`src/rtl/div_pkg.sv`:
```
`default_nettype none
// ============================================================================
// Module   : div_pkg
// Brief    : Shared types and constants for the RV32M multi-cycle divider.
// Revision : 1.0 - initial release
// ============================================================================
package div_pkg;

   typedef enum logic [1:0] {
      OP_DIV  = 2'b00,
      OP_DIVU = 2'b01,
      OP_REM  = 2'b10,
      OP_REMU = 2'b11
   } div_op_t;

   typedef enum logic [1:0] {
      S_IDLE  = 2'b00,
      S_CALC  = 2'b01,
      S_FIXUP = 2'b10,
      S_DONE  = 2'b11
   } div_state_t;

   localparam int DIV_ITERS = 32;

endpackage
`default_nettype wire

```
`src/rtl/div_step.sv`:
```
`default_nettype none
// ============================================================================
// Module   : div_step
// Brief    : One combinational restoring-division step (shift, trial subtract).
// Revision : 1.0 - initial release
// ============================================================================
module div_step #(
   parameter int W = 32
) (
   input  logic [W:0]   i_rem,
   input  logic [W-1:0] i_div,
   input  logic         i_bit,
   output logic [W:0]   o_rem,
   output logic         o_q
);

   logic [W+1:0] w_shifted;
   logic [W+1:0] w_diff;

   // One guard bit above the shifted remainder keeps the borrow visible.
   assign w_shifted = {i_rem, i_bit};
   assign w_diff    = w_shifted - {2'b00, i_div};
   assign o_q       = ~w_diff[W+1];
   assign o_rem     = o_q ? w_diff[W:0] : w_shifted[W:0];

endmodule
`default_nettype wire

```
`src/rtl/div_unit.sv`:
```
`default_nettype none
// ============================================================================
// Module   : div_unit
// Brief    : Multi-cycle restoring divider for DIV/DIVU/REM/REMU.
//            Define DIV_FAST_EXC_EN to skip iteration for b==0 / signed overflow.
// Revision : 1.0 - initial release
// ============================================================================
module div_unit #(
   parameter int XLEN = 32
) (
   input  logic            clk,
   input  logic            rst,
   input  logic            start,
   input  logic [1:0]      op,
   input  logic [XLEN-1:0] a,
   input  logic [XLEN-1:0] b,
   input  logic [4:0]      rd_in,
   output logic            busy,
   output logic            done,
   output logic [XLEN-1:0] result,
   output logic [4:0]      rd_out
);
   import div_pkg::*;

   localparam logic [4:0] LAST_CNT = 5'(DIV_ITERS - 1);

   div_state_t      r_state, w_state_nxt;
   logic [4:0]      r_cnt;
   logic [XLEN:0]   r_rem;
   logic [XLEN-1:0] r_dvd, r_div, r_a_orig, r_result;
   div_op_t         r_op;
   logic            r_sa, r_sb, r_bz, r_ovf;
   logic [4:0]      r_rd, r_rd_out;

   logic            w_signed_in, w_sa_in, w_sb_in, w_bz_in, w_ovf_in, w_accept;
   logic [XLEN-1:0] w_abs_a, w_abs_b;
   logic [XLEN:0]   w_rem_nxt;
   logic            w_q;
   logic [XLEN-1:0] w_quo, w_rmd, w_fix;
   logic            w_is_rem;

   assign w_signed_in = ~op[0];
   assign w_sa_in     = w_signed_in & a[XLEN-1];
   assign w_sb_in     = w_signed_in & b[XLEN-1];
   assign w_bz_in     = (b == '0);
   assign w_ovf_in    = w_signed_in && (a == {1'b1, {(XLEN-1){1'b0}}}) && (b == '1);
   assign w_abs_a     = w_sa_in ? (~a + 1'b1) : a;
   assign w_abs_b     = w_sb_in ? (~b + 1'b1) : b;
   assign w_accept    = (r_state == S_IDLE) && start;

   div_step #(.W(XLEN)) u_step (
      .i_rem (r_rem),
      .i_div (r_div),
      .i_bit (r_dvd[XLEN-1]),
      .o_rem (w_rem_nxt),
      .o_q   (w_q)
   );

   always_ff @(posedge clk or posedge rst) begin
      if (rst) r_state <= S_IDLE;
      else     r_state <= w_state_nxt;
   end

   always_comb begin
      w_state_nxt = r_state;
      case (r_state)
         S_IDLE: begin
            if (start) begin
`ifdef DIV_FAST_EXC_EN
               w_state_nxt = (w_bz_in || w_ovf_in) ? S_FIXUP : S_CALC;
`else
               w_state_nxt = S_CALC;
`endif
            end
         end
         S_CALC:  if (r_cnt == LAST_CNT) w_state_nxt = S_FIXUP;
         S_FIXUP: w_state_nxt = S_DONE;
         S_DONE:  w_state_nxt = S_IDLE;
         default: w_state_nxt = S_IDLE;
      endcase
   end

   // Sign correction plus the architectural special cases, which always win.
   always_comb begin
      w_is_rem = (r_op == OP_REM) || (r_op == OP_REMU);
      w_quo    = (r_sa ^ r_sb) ? (~r_dvd + 1'b1) : r_dvd;
      w_rmd    = r_sa ? (~r_rem[XLEN-1:0] + 1'b1) : r_rem[XLEN-1:0];
      if (r_bz)
         w_fix = w_is_rem ? r_a_orig : '1;
      else if (r_ovf)
         w_fix = w_is_rem ? '0 : {1'b1, {(XLEN-1){1'b0}}};
      else
         w_fix = w_is_rem ? w_rmd : w_quo;
   end

   always_ff @(posedge clk or posedge rst) begin
      if (rst) begin
         r_cnt    <= '0;
         r_rem    <= '0;
         r_dvd    <= '0;
         r_div    <= '0;
         r_a_orig <= '0;
         r_op     <= OP_DIV;
         r_sa     <= 1'b0;
         r_sb     <= 1'b0;
         r_bz     <= 1'b0;
         r_ovf    <= 1'b0;
         r_rd     <= '0;
         r_result <= '0;
         r_rd_out <= '0;
      end else if (w_accept) begin
         r_cnt    <= '0;
         r_rem    <= '0;
         r_dvd    <= w_abs_a;
         r_div    <= w_abs_b;
         r_a_orig <= a;
         r_op     <= div_op_t'(op);
         r_sa     <= w_sa_in;
         r_sb     <= w_sb_in;
         r_bz     <= w_bz_in;
         r_ovf    <= w_ovf_in;
         r_rd     <= rd_in;
      end else if (r_state == S_CALC) begin
         // Dividend bits shift out the top while quotient bits fill the bottom.
         r_rem <= w_rem_nxt;
         r_dvd <= {r_dvd[XLEN-2:0], w_q};
         r_cnt <= r_cnt + 5'd1;
      end else if (r_state == S_FIXUP) begin
         r_result <= w_fix;
         r_rd_out <= r_rd;
      end
   end

   assign busy   = (r_state == S_CALC) || (r_state == S_FIXUP);
   assign done   = (r_state == S_DONE);
   assign result = r_result;
   assign rd_out = r_rd_out;

endmodule
`default_nettype wire

```
`config.mk`:
```
export PLATFORM = asap7
export DESIGN_NAME = div_unit
export DESIGN_NICKNAME = d
export VERILOG_FILES = /design/src/rtl/div_pkg.sv /design/src/rtl/div_step.sv /design/src/rtl/div_unit.sv
export SDC_FILE = /design/constraint.sdc
export NUM_CORES = 1
export LEC_CHECK = 0
export BUFFER_PORTS_ARGS = -buffer_cell BUFx4_ASAP7_75t_R
export CAP_MARGIN = 0
export CORE_UTILIZATION = 60
export CORNER = WC
export DETAILED_ROUTE_END_ITERATION = 7
export PLACE_DENSITY_LB_ADDON = 0.15
export REMOVE_ABC_BUFFERS = 1
export SLEW_MARGIN = 20
export SYNTH_ARGS = -nofsm -noshare
export SYNTH_HDL_FRONTEND = slang
export SYNTH_HIERARCHICAL = 1
export SYNTH_MINIMUM_KEEP_SIZE = 0
export SYNTH_SLANG_ARGS = --single-unit
```
`constraint.sdc`:
```
# times in ps, capacitances in fF
create_clock -name clk -period 1231 [get_ports clk]
set_clock_uncertainty 10 [all_clocks]
set_input_delay 246.2 -clock clk [delete_from_list [all_inputs] [get_ports clk]]
set_output_delay 246.2 -clock clk [all_outputs]
set_load 5 [all_outputs]
```
==> results of run 1 <==
power by group through the flow:
stage	Sequential [W]	Clock, W	Combinational [W]
after global placement	0.000289	0	0.000750
after floorplan	0.000292	0	0.000650
final	0.000288	0.000114	0.000771
after global routing	0.000293	0.000119	0.000798
after CTS	0.000288	0.000114	0.000759
after detailed placement	0.000291	0	0.000756
Yosys cell counts (32+ instances only):
cell                     instances  share of area
AND2x2_ASAP7_75t_R              78          0.029
AND3x1_ASAP7_75t_R             103          0.039
AND4x1_ASAP7_75t_R              62          0.027
AO21x1_ASAP7_75t_R             174          0.065
AO221x1_ASAP7_75t_R             32          0.020
BUFx2_ASAP7_75t_R              119          0.037
DFFASRHQNx1_ASAP7_75t_R        183           0.30
INVx1_ASAP7_75t_R              195          0.037
NAND2x1_ASAP7_75t_R            122          0.046
OA211x2_ASAP7_75t_R             56          0.028
OA21x2_ASAP7_75t_R             143          0.063
OAI21x1_ASAP7_75t_R             33          0.016
OR2x2_ASAP7_75t_R               38          0.014
OR3x1_ASAP7_75t_R               82          0.031
XNOR2x1_ASAP7_75t_R             32          0.024
XNOR2x2_ASAP7_75t_R             99          0.068
XOR2x2_ASAP7_75t_R              43          0.030
through the flow:
step	setup WS [ps]	utilization	power, W
detailed placement	415	0.652	0.00105
finish	400	0.674	0.00117
global placement	427	0.652	0.00104
global route	375	0.674	0.00121
floorplan	-219	-	0.000942
CTS	407	0.669	0.00116
worst min path at each step:
stage,endpoint,slack (ps),cells past startpoint
after floorplan,result[6],70,1
after detailed placement,result[6],74,1
after global placement,result[8],73,1
after CTS,result[6],74,1
after global routing,result[5],77,1
final,result[6],74,1
cells by family (layout without fill, tap and decap cells):
| kind of cell | count (synthesis) | count (layout) |
|---|---|---|
| other | 1 | 183 |
| xor gates and xnor gates | 174 | 174 |
| buffers and inverters | 321 | 365 |
| and+or+nand+nor | 568 | 568 |
| AOI/OAI and AO/OA | 547 | 547 |
| adders and majority gates | 20 | 20 |
| DFF | 183 | 183 |
worst register-to-register path: cells and delay by family (launching register included):
kind / cells / stage delay (ps)
AOI/OAI and AO/OA: 3 / 139
and+or+nand+nor: 5 / 248
DFF: 1 / 114
buffers and inverters: 2 / 176
xor gates and xnor gates: 2 / 113
sequential cells by signal, indices dropped and copies added, names as in the netlist:
signal    cells
r_ovf         1
r_rem        33
r_op          1
r_div        32
r_state       2
r_rd          5
r_cnt         5
r_sa          1
r_dvd        32
r_bz          1
r_a_orig     32
rd_out        5
r_sb          1
result       32
final cells by class:
| cell class | instances | area, sq um |
|---|---|---|
| Sequential cell | 183 | 69.4 |
| Inverter | 195 | 8.59 |
| Timing Repair Buffer | 138 | 15.1 |
| Clock buffer | 18 | 3.57 |
| Tap cell | 144 | 4.20 |
| Tie cell | 183 | 8.00 |
| Fill cell | 2088 | 125 |
| Multi-Input combinational cell | 1309 | 146 |
| Clock inverter | 14 | 2.81 |
routing by layer:
| metal | GRT usage | up-vias | part of all wire |
|---|---|---|---|
| M6 | 0 | 0 | 0.0015 |
| M5 | 0.0263 | 3 | 0.020 |
| M7 | 0 | - | 0 |
| M4 | 0.0199 | 105 | 0.10 |
| M2 | 0.306 | 10100 | 0.35 |
| M1 | - | 6553 | - |
| M3 | 0.293 | 1320 | 0.53 |
==> results.rst, run 1 <==
.. list-table::
   :header-rows: 1

   * - Metric
     - Value
   * - Power Density
     - 4560 nW/um^2
   * - Number of placed instances with taps included
     - 2144
   * - Routed wl M4
     - 537 um
   * - Crit path largest cell delay
     - 114 ps
   * - Post-synthesis share of cell area spent on full adders, half adders and majority gates
     - 0.0116
   * - Number of failing setup endpoints in the final timing report
     - 0
   * - Worst path depth
     - 12
   * - Flop and latch count out of synthesis
     - 183
   * - Type of the worst min-delay path
     - reg2reg
   * - CTS Buffer Depth
     - 2
   * - PortBufs
     - 112
   * - Final Non-Filler Cells
     - 2184
   * - Remaining number of nets flagged by the antenna check after routing
     - 0
   * - Post-CTS setup repair buffer count
     - 0
   * - Clock Latency Late Sink
     - 134 ps
   * - Final Net Count
     - 2102
   * - Setup slack of the most critical reg-to-reg path
     - 400 ps
   * - Global-route wire length before repair
     - 8.19 mm
   * - Placed wire-length estimate
     - 3.94 mm
   * - Sequential share of the synthesized area
     - 0.297
   * - DIE WIDTH
     - 21.7 um
   * - Static leakage
     - 2750 nW
   * - Sum of negative setup slack
     - 0 ps
   * - H-tree Lvls
     - 4
   * - Io pins
     - 113
   * - Largest fanout on the critical path
     - 24
   * - Instance area at placement
     - 249 sq um
   * - Type of the worst setup path
     - reg2reg
   * - Data required, critical path
     - 1322 ps
   * - DRC violations left
     - 0
   * - Mean cell area of the mapped netlist
     - 0.129 sq um
   * - Relative slew margins
     - 0.223
   * - Internal
     - 0.000669 W
   * - Pin count of the biggest net entering global routing
     - 85
   * - Cts bufs inserted
     - 17
   * - Proportion of register bits with asynchronous set or reset after synthesis
     - 1.00
   * - Post-route cell area
     - 258 sq um
   * - Final wirelength
     - 5.34 mm
   * - Simple logic cell fraction of the synthesized area
     - 0.225
   * - Number of placement rows
     - 72
   * - Ordered cell list for the critical path
     - INVx1 > XNOR2x2 > AND2x2 > AND3x1 > OR4x1 > OA21x2 > OA211x2 > NOR3x1 > BUFx2 > OR3x1 > XNOR2x1 > AO21x1
   * - Worst reg2reg startpoint
     - r_rem[11]
   * - Most frequent standard cell in the layout excluding fill and tap cells
     - INVx1_ASAP7_75t_R
   * - Dominant delay contributor by cell family on the critical path
     - simple AND/OR/NAND/NOR gates
   * - Switch share
     - 0.427
   * - Worst setup startpoint
     - r_rem[11]
   * - Number of gates given a new drive strength after cts
     - 0
   * - # diodes
     - 0
   * - Library cells used by synthesis
     - 45
   * - Worst endpoint data arrival time
     - 922 ps
   * - Most used flip-flop cell after synthesis
     - DFFASRHQNx1_ASAP7_75t_R
   * - Count of TritonRoute iterations in the first routing pass
     - 4
   * - Clock tree from TritonCTS
     - done
   * - Minimum period implied by the final worst setup slack
     - 831 ps
   * - Synth Instances
     - 1814
   * - Largest vdd supply drop
     - 0.00166 V
   * - Final Max Slew Viols
     - 0
   * - HP Start
     - result[6]
   * - Total routed wire length on the M2 layer
     - 1.86 mm
   * - Overflow after GRT
     - 0
   * - Result of the run
     - finished, final reports clean
   * - DRC violation total after the first TritonRoute iteration
     - 395
   * - Sequential share of power
     - 0.246
   * - Peak Freq
     - 1200 MHz
   * - Layout cell share with drive strength beyond 1
     - 0.335
   * - Clk slew on worst S/H paths
     - 27 ps
   * - Setup repair after global routing missed its margin
     - no
   * - Starting density of the core
     - 0.611
   * - Final RePlAce weighted congestion
     - 0.605
   * - Sw power
     - 0.000501 W
   * - Count of buffer and inverter cells on the critical path
     - 2
   * - Worst-margin pin slew
     - 249 ps
   * - Count of yosys warnings during synthesis
     - 33
   * - Number of global-route vias before repair
     - 15.7k
   * - Post-synthesis compound-gate area fraction
     - 0.268
   * - Hold violation total from the final report
     - 0
   * - Via count
     - 18.1k
   * - Hold-fix buffers at CTS
     - 0
   * - Xor/xnor cell area share of the yosys netlist
     - 0.122
   * - Die height
     - 21.7 um
   * - # clock sinks
     - 183
   * - DIE AREA
     - 472 sq um
   * - Vias/cell
     - 8.29
   * - Std-Cell Core Area
     - 382 sq um
   * - R2R cell count
     - 12
   * - Combinational power share
     - 0.657
   * - Largest family of logic cells by synthesized area
     - compound AO/OA/AOI/OAI gates
   * - Total routing resource utilization after global routing
     - 0.133
   * - Most used cells in the layout excluding fill and tap cells
     - INVx1_ASAP7_75t_R (193), DFFASRHQNx1_ASAP7_75t_R (183), TIEHIx1_ASAP7_75t_R (183), AO21x1_ASAP7_75t_R (174), OA21x2_ASAP7_75t_R (143)
   * - Worst setup SP type
     - register
   * - Capturing element of the worst setup path
     - r_rem[2]
   * - M3 Routed Length
     - 2.83 mm
   * - Clock Power Share
     - 0.097
   * - Final period util
     - 0.675
   * - CP max-delay cell
     - DFFASRHQNx1_ASAP7_75t_R
   * - Clock Root Buffer
     - BUFx4_ASAP7_75t_R
   * - Area Overhead vs Synth
     - 10.4%
   * - Max-cap violation count
     - 0
   * - Hold slack final
     - 74.2 ps
   * - Type of element capturing the critical path
     - register
   * - Drt wl/cell
     - 2.45 um
   * - Syn Std Cell Area
     - 233 sq um
   * - Crit Reg-Reg Endpoint
     - r_rem[2]
(Power assumes the default switching activity.)
==> inputs of run 2 (changes only) <==
Settings changed: ABC_AREA set to 1, CORE_UTILIZATION 60 to 57.
Clock period 1231 ps to 670 ps, I/O delays scaled along.
==> results.rst, run 2 <==
.. list-table::
   :header-rows: 1

   * - Metric
     - Value
   * - Result of the run
     - finished, final reports clean
   * - DIE WIDTH
     - 23.2 um
   * - Final setup slack of the worst path
     - 27.4 ps
   * - Commonest cells in the netlist
     - INVx1_ASAP7_75t_R (335), NOR2x1_ASAP7_75t_R (242), OAI21x1_ASAP7_75t_R (240), NAND2x1_ASAP7_75t_R (231), DFFASRHQNx1_ASAP7_75t_R (183)
   * - Area of combinational cells with multiple inputs
     - 161 sq um
   * - Die height
     - 23.2 um
   * - # diodes
     - 0
   * - Number of global-route vias before repair
     - 17.9k
   * - Via count
     - 19.9k
   * - Placed wire-length estimate
     - 5.02 mm
   * - Clock Power Share
     - 0.076
   * - Proportion of register bits with asynchronous set or reset after synthesis
     - 1.00
   * - Overflow after GRT
     - 0
   * - Area fraction of the dominant cell type after synthesis
     - 0.270
   * - Dominant delay contributor by cell family on the critical path
     - simple AND/OR/NAND/NOR gates
   * - Worst setup SP type
     - register
   * - Setup repair after global routing missed its margin
     - no
   * - Library cells used by synthesis
     - 46
   * - Clk slew on worst S/H paths
     - 27 ps
   * - Type of element capturing the critical path
     - register
   * - Clock Root Buffer
     - BUFx4_ASAP7_75t_R
   * - Global-route wire length before repair
     - 9.67 mm
   * - Clock tree from TritonCTS
     - done
   * - Largest vdd supply drop
     - 0.00360 V
   * - Number of gates given a new drive strength after cts
     - 0
   * - Clock Latency Late Sink
     - 141 ps
   * - Hold-fix buffers at CTS
     - 0
   * - Count leader, synth
     - INVx1_ASAP7_75t_R
   * - PortBufs
     - 112
   * - Type of the worst setup path
     - reg2reg
   * - Number of failing setup endpoints in the final timing report
     - 0
   * - Register cell area after layout
     - 69.4 sq um
   * - # clock sinks
     - 183
   * - CP max-delay cell
     - DFFASRHQNx1_ASAP7_75t_R
   * - Remaining number of nets flagged by the antenna check after routing
     - 0
   * - Synth Instances
     - 2204
   * - Switch share
     - 0.508
   * - Static leakage
     - 2730 nW
   * - Most frequent standard cell in the layout excluding fill and tap cells
     - INVx1_ASAP7_75t_R
   * - Type of the worst min-delay path
     - in2async
   * - M3 Routed Length
     - 3.00 mm
   * - Vias/cell
     - 7.55
   * - Final RePlAce weighted congestion
     - 0.666
   * - Most used flip-flop cell after synthesis
     - DFFASRHQNx1_ASAP7_75t_R
   * - Mean cell area of the mapped netlist
     - 0.117 sq um
   * - Hold violation total from the final report
     - 0
   * - Total routed wire length on the M2 layer
     - 2.34 mm
   * - Internal
     - 0.00136 W
   * - Final Net Count
     - 2537
   * - Worst endpoint data arrival time
     - 740 ps
   * - Count of yosys warnings during synthesis
     - 33
   * - DRC violations left
     - 0
   * - Final wirelength
     - 6.30 mm
   * - Io pins
     - 113
   * - Syn Std Cell Area
     - 257 sq um
   * - Utilization after layout
     - 0.634
   * - Total routing resource utilization after global routing
     - 0.142
   * - Starting density of the core
     - 0.576
   * - Register bank with the most flops
     - r_rem
   * - Sequential share of power
     - 0.193
   * - Minimum period implied by the final worst setup slack
     - 643 ps
   * - Post-route cell area
     - 283 sq um
   * - Data required, critical path
     - 767 ps
   * - CTS Buffer Depth
     - 2
   * - DRC violation total after the first TritonRoute iteration
     - 327
   * - Power Density
     - 9790 nW/um^2
   * - Count of buffer and inverter cells on the critical path
     - 4
   * - Pin count of the biggest net entering global routing
     - 53
   * - Number of placement rows
     - 78
   * - Peak Freq
     - 1560 MHz
   * - Crit path largest cell delay
     - 112 ps
   * - Std-Cell Core Area
     - 447 sq um
   * - Max-cap violation count
     - 0
   * - Area Overhead vs Synth
     - 10.1%
   * - Count of TritonRoute iterations in the first routing pass
     - 4
   * - Ordered cell list for the critical path
     - INVx1 > XNOR2x1 > AND2x2 > AND2x2 > INVx2 > NOR2x2 > INVx1 > OAI21x1 > AOI21x1 > NAND2x1 > NAND2x2 > BUFx2 > OAI21x1 > AO32x1
   * - Largest fanout on the critical path
     - 6
   * - Sw power
     - 0.00141 W
   * - Leading cell types by total area after synthesis
     - DFFASRHQNx1_ASAP7_75t_R (27%), OAI21x1_ASAP7_75t_R (11%), NOR2x1_ASAP7_75t_R (8.2%), NAND2x1_ASAP7_75t_R (7.9%), AOI21x1_ASAP7_75t_R (6.7%)
   * - Hold slack final
     - 24.2 ps
   * - Cts bufs inserted
     - 17
   * - Relative slew margins
     - 0.227
   * - Fill cells
     - 2534
   * - Combinational power share
     - 0.731
   * - Cell taking the most area after synthesis
     - DFFASRHQNx1_ASAP7_75t_R
   * - Sequential share of the synthesized area
     - 0.270
   * - Instance area at placement
     - 277 sq um
   * - Routed wl M4
     - 803 um
   * - Drt wl/cell
     - 2.39 um
   * - Final Max Slew Viols
     - 0
   * - Layout cell share with drive strength beyond 1
     - 0.216
   * - DIE AREA
     - 541 sq um
   * - Max reg flops
     - 33
   * - Flop and latch count out of synthesis
     - 183
   * - Worst path depth
     - 14
   * - R2R cell count
     - 14
   * - Final period util
     - 0.959
   * - Most used cells in the layout excluding fill and tap cells
     - INVx1_ASAP7_75t_R (330), NOR2x1_ASAP7_75t_R (242), OAI21x1_ASAP7_75t_R (240), NAND2x1_ASAP7_75t_R (231)
   * - Post-CTS setup repair buffer count
     - 0
   * - Minimum setup slack after placement
     - 44.3 ps
   * - H-tree Lvls
     - 4
   * - Worst-margin pin slew
     - 247 ps
run 2: changes by cell type after synthesis, sizes merged, moves of 31 or more:
cell | before | now
NOR2 | 27 | 254
OAI21 | 33 | 240
INV | 195 | 350
NAND2 | 122 | 241
AOI21 | 29 | 147
OA21 | 143 | 30
XNOR2 | 131 | 27
AND3 | 103 | 46
OR3 | 82 | 27
OA211 | 56 | 2
AND2 | 78 | 121
AND4 | 63 | 21
AO221 | 32 | 1
OR2 | 38 | 7
run 2: per-layer routing:
metal	part of all wire	global-route usage
M7	0	0
M6	0.0013	0
M5	0.024	0.0279
M4	0.13	0.0453
M3	0.48	0.275
M2	0.37	0.350
run 2: area by class of cell:
class	instances	area share
multi-input combinational	1524	0.567
sequential	183	0.245
timing repair buffer	203	0.0692
inverter	350	0.0553
tie	183	0.0282
tap	156	0.0161
clock buffer	22	0.0147
clock inverter	10	0.00494
run 2: per-stage QoR:
| stage | power, W | cells | TNS [ps] |
|---|---|---|---|
| after floorplan | 0.00223 | 2240 | -160690 |
| after global placement | 0.00251 | 2595 | 0 |
| after detailed placement | 0.00254 | 2597 | 0 |
| after CTS | 0.00275 | 2629 | 0 |
| after global routing | 0.00287 | 2631 | 0 |
| final | 0.00277 | 2631 | 0 |
run 2: cells by family after synthesis:
group	share of synthesized area
simple gates	0.276
compound gates	0.288
buf+inv	0.106
flops	0.270
xor+xnor	0.0571
fa+ha+maj	0.00334
other cells	0.000170
run 2: worst paths after layout:
kind,startpoint,endpoint,slack (ps)
worst max register to register,r_rem[24],r_rem[22],27
min in group clk,rd_in[1],r_rd[1],25
worst min-delay path,rst,r_rem[31],24
max in group asynchronous,rst,r_a_orig[21],433
worst min register to register,result[4],result[4],72
worst max-delay path,r_rem[24],r_rem[22],27
run 2: power by group through the flow:
stage	registers [W]	logic [W]	clock network, W
floorplan	0.000553	0.00168	0
global placement	0.000537	0.00198	0
detailed placement	0.000539	0.00200	0
CTS	0.000533	0.00201	0.000213
global route	0.000542	0.00211	0.000221
finish	0.000535	0.00203	0.000212
run 2: worst register-to-register path: stages, from the launching register on:
cell and delay, ps:
DFFASRHQNx1_ASAP7_75t_R 112, INVx1_ASAP7_75t_R 42, XNOR2x1_ASAP7_75t_R 51, AND2x2_ASAP7_75t_R 47
AND2x2_ASAP7_75t_R 36, INVx2_ASAP7_75t_R 18, NOR2x2_ASAP7_75t_R 22, INVx1_ASAP7_75t_R 19
OAI21x1_ASAP7_75t_R 22, AOI21x1_ASAP7_75t_R 23, NAND2x1_ASAP7_75t_R 38, NAND2x2_ASAP7_75t_R 42
BUFx2_ASAP7_75t_R 61, OAI21x1_ASAP7_75t_R 25, AO32x1_ASAP7_75t_R 40
==> inputs of run 3 (changes only) <==
Settings changed: SETUP_SLACK_MARGIN set to 30.0.
==> results.rst, run 3 (same netlist as run 2, synthesis figures left out) <==
.. list-table::
   :header-rows: 1

   * - Metric
     - Value
   * - Data required, critical path
     - 786 ps
   * - Sum of negative setup slack
     - 0 ps
   * - Clock Root Buffer
     - BUFx4_ASAP7_75t_R
   * - # diodes
     - 0
   * - DIE AREA
     - 541 sq um
   * - DIE WIDTH
     - 23.2 um
   * - Via count
     - 20.0k
   * - Most frequent standard cell in the layout excluding fill and tap cells
     - INVx1_ASAP7_75t_R
   * - R2R cell count
     - 14
   * - Peak Freq
     - 1580 MHz
   * - Clock tree from TritonCTS
     - done
   * - Total routing resource utilization after global routing
     - 0.142
   * - Cts bufs inserted
     - 17
   * - Clock Power Share
     - 0.076
   * - Die height
     - 23.2 um
   * - Minimum setup slack after placement
     - 44.3 ps
   * - Utilization after layout
     - 0.636
   * - H-tree Lvls
     - 4
   * - Number of global-route vias before repair
     - 17.9k
   * - Worst-margin pin slew
     - 243 ps
   * - Worst setup SP type
     - register
   * - Setup repair after global routing missed its margin
     - yes
   * - Area Overhead vs Synth
     - 10.4%
   * - Pin count of the biggest net entering global routing
     - 53
   * - Starting density of the core
     - 0.576
   * - Final RePlAce weighted congestion
     - 0.666
   * - Final wirelength
     - 6.31 mm
   * - Power Density
     - 9810 nW/um^2
   * - CTS Buffer Depth
     - 2
   * - Layout cell share with drive strength beyond 1
     - 0.222
   * - Hold violation total from the final report
     - 0
   * - Final period util
     - 0.944
   * - Register bank with the most flops
     - r_rem
   * - DRC violations left
     - 0
   * - Worst setup startpoint
     - r_rem[8]
   * - # clock sinks
     - 183
   * - Overflow after GRT
     - 0
   * - Most used cells in the layout excluding fill and tap cells
     - INVx1_ASAP7_75t_R (324), NOR2x1_ASAP7_75t_R (241), OAI21x1_ASAP7_75t_R (240), NAND2x1_ASAP7_75t_R (231)
   * - Final setup slack of the worst path
     - 37.7 ps
   * - Worst reg2reg startpoint
     - r_rem[8]
   * - Placed wire-length estimate
     - 5.02 mm
   * - Internal
     - 0.00137 W
   * - Vias/cell
     - 7.58
   * - Type of element capturing the critical path
     - register
   * - Global-route wire length before repair
     - 9.67 mm
   * - Instance area at placement
     - 277 sq um
   * - Minimum period implied by the final worst setup slack
     - 632 ps
   * - DRC violation total after the first TritonRoute iteration
     - 348
   * - Max reg flops
     - 33
   * - Clock Latency Late Sink
     - 141 ps
   * - Post-route cell area
     - 284 sq um
   * - Type of the worst setup path
     - reg2reg
   * - Switch share
     - 0.507
   * - Number of failing setup endpoints in the final timing report
     - 0
   * - Remaining number of nets flagged by the antenna check after routing
     - 0
   * - Setup slack of the most critical reg-to-reg path
     - 38 ps
   * - Crit Reg-Reg Endpoint
     - r_rem[1]
   * - Count of TritonRoute iterations in the first routing pass
     - 4
   * - Total power
     - 0.00279 W
   * - Hold-fix buffers at CTS
     - 0
   * - Drt wl/cell
     - 2.39 um
   * - Number of placement rows
     - 78
   * - Sequential share of power
     - 0.192
   * - PortBufs
     - 112
   * - Largest fanout on the critical path
     - 14
   * - Fill cells
     - 2533
   * - Type of the worst min-delay path
     - in2async
   * - Static leakage
     - 2740 nW
   * - Io pins
     - 113
   * - Clk slew on worst S/H paths
     - 27 ps
   * - Largest vdd supply drop
     - 0.00377 V
   * - Relative slew margins
     - 0.242
   * - Sw power
     - 0.00141 W
   * - Worst endpoint data arrival time
     - 749 ps
   * - Max-cap violation count
     - 0
   * - Combinational power share
     - 0.732
   * - Result of the run
     - finished, final reports clean
   * - Std-Cell Core Area
     - 447 sq um
   * - Final Net Count
     - 2545
   * - Final Max Slew Viols
     - 0
[run 3: cell count changes in the layout (fill, tap and decap cells not counted), sizes merged]
cell | before | now
BUF | 225 | 233
[run 3: layout make-up]
class,instances,area (sq um),share of cell area
Clock buffer,22,4.17,0.0147
Clock inverter,10,1.40,0.00492
Inverter,350,15.8,0.0554
Multi-Input combinational cell,1524,161,0.565
Sequential cell,183,69.4,0.244
Tap cell,156,4.55,0.0160
Tie cell,183,8.00,0.0282
Timing Repair Buffer,211,20.3,0.0715
[run 3: metal layers]
layer	routed length [um]	global-route usage	vias up
M2	2350	0.350	11000
M5	154	0.0279	4
M4	796	0.0453	156
M1	-	-	7422
M3	3000	0.275	1427
M6	2	0	2
M7	1	0	-
[run 3: worst max-delay path: stages, from the launching register on]
cell and delay, ps:
DFFASRHQNx1_ASAP7_75t_R 98, INVx1_ASAP7_75t_R 37, XNOR2x2_ASAP7_75t_R 63, INVx1_ASAP7_75t_R 25, NOR2x1_ASAP7_75t_R 28, NAND2x1_ASAP7_75t_R 37
NOR2x1_ASAP7_75t_R 36, INVx1_ASAP7_75t_R 22, OAI21x1_ASAP7_75t_R 21, AOI21x1_ASAP7_75t_R 30, NAND2x1_ASAP7_75t_R 31, NAND2x2_ASAP7_75t_R 46
BUFx6f_ASAP7_75t_R 53, OAI21x1_ASAP7_75t_R 20, AO32x1_ASAP7_75t_R 49
[run 3: per-stage QoR]
stage | hold WS, ps | std cells
after floorplan | 68.3 | 2240
after global placement | 71.5 | 2595
after detailed placement | 72.7 | 2597
after CTS | 17.8 | 2629
after global routing | 12.5 | 2639
final | 24.4 | 2639
[run 3: power by group through the flow]
stage	Clock [W]	Combinational [W]	Sequential (W)
after global routing	0.000221	0.00212	0.000542
after detailed placement	0	0.00200	0.000539
final	0.000212	0.00204	0.000535
after floorplan	0	0.00168	0.000553
after CTS	0.000213	0.00201	0.000533
after global placement	0	0.00198	0.000537
[run 3: timing repair]
action	CTS	global route
hold endpoints to repair	0	0
setup buffers	0	8
endpoints found under the setup margin	0	32
gates resized for setup	0	12
[run 3: worst max path at each step]
| stage | slack [ps] | to | cells after the start |
|---|---|---|---|
| 3_5_place_dp | 44 | r_rem[22] | 14 |
| 3_3_place_gp | 55 | r_rem[24] | 14 |
| 2_1_floorplan | -1096 | r_dvd[20] | 5 |
| 6_report | 38 | r_rem[1] | 14 |
| 4_1_cts | 39 | r_rem[24] | 14 |
| 5_1_grt | 26 | r_rem[5] | 15 |
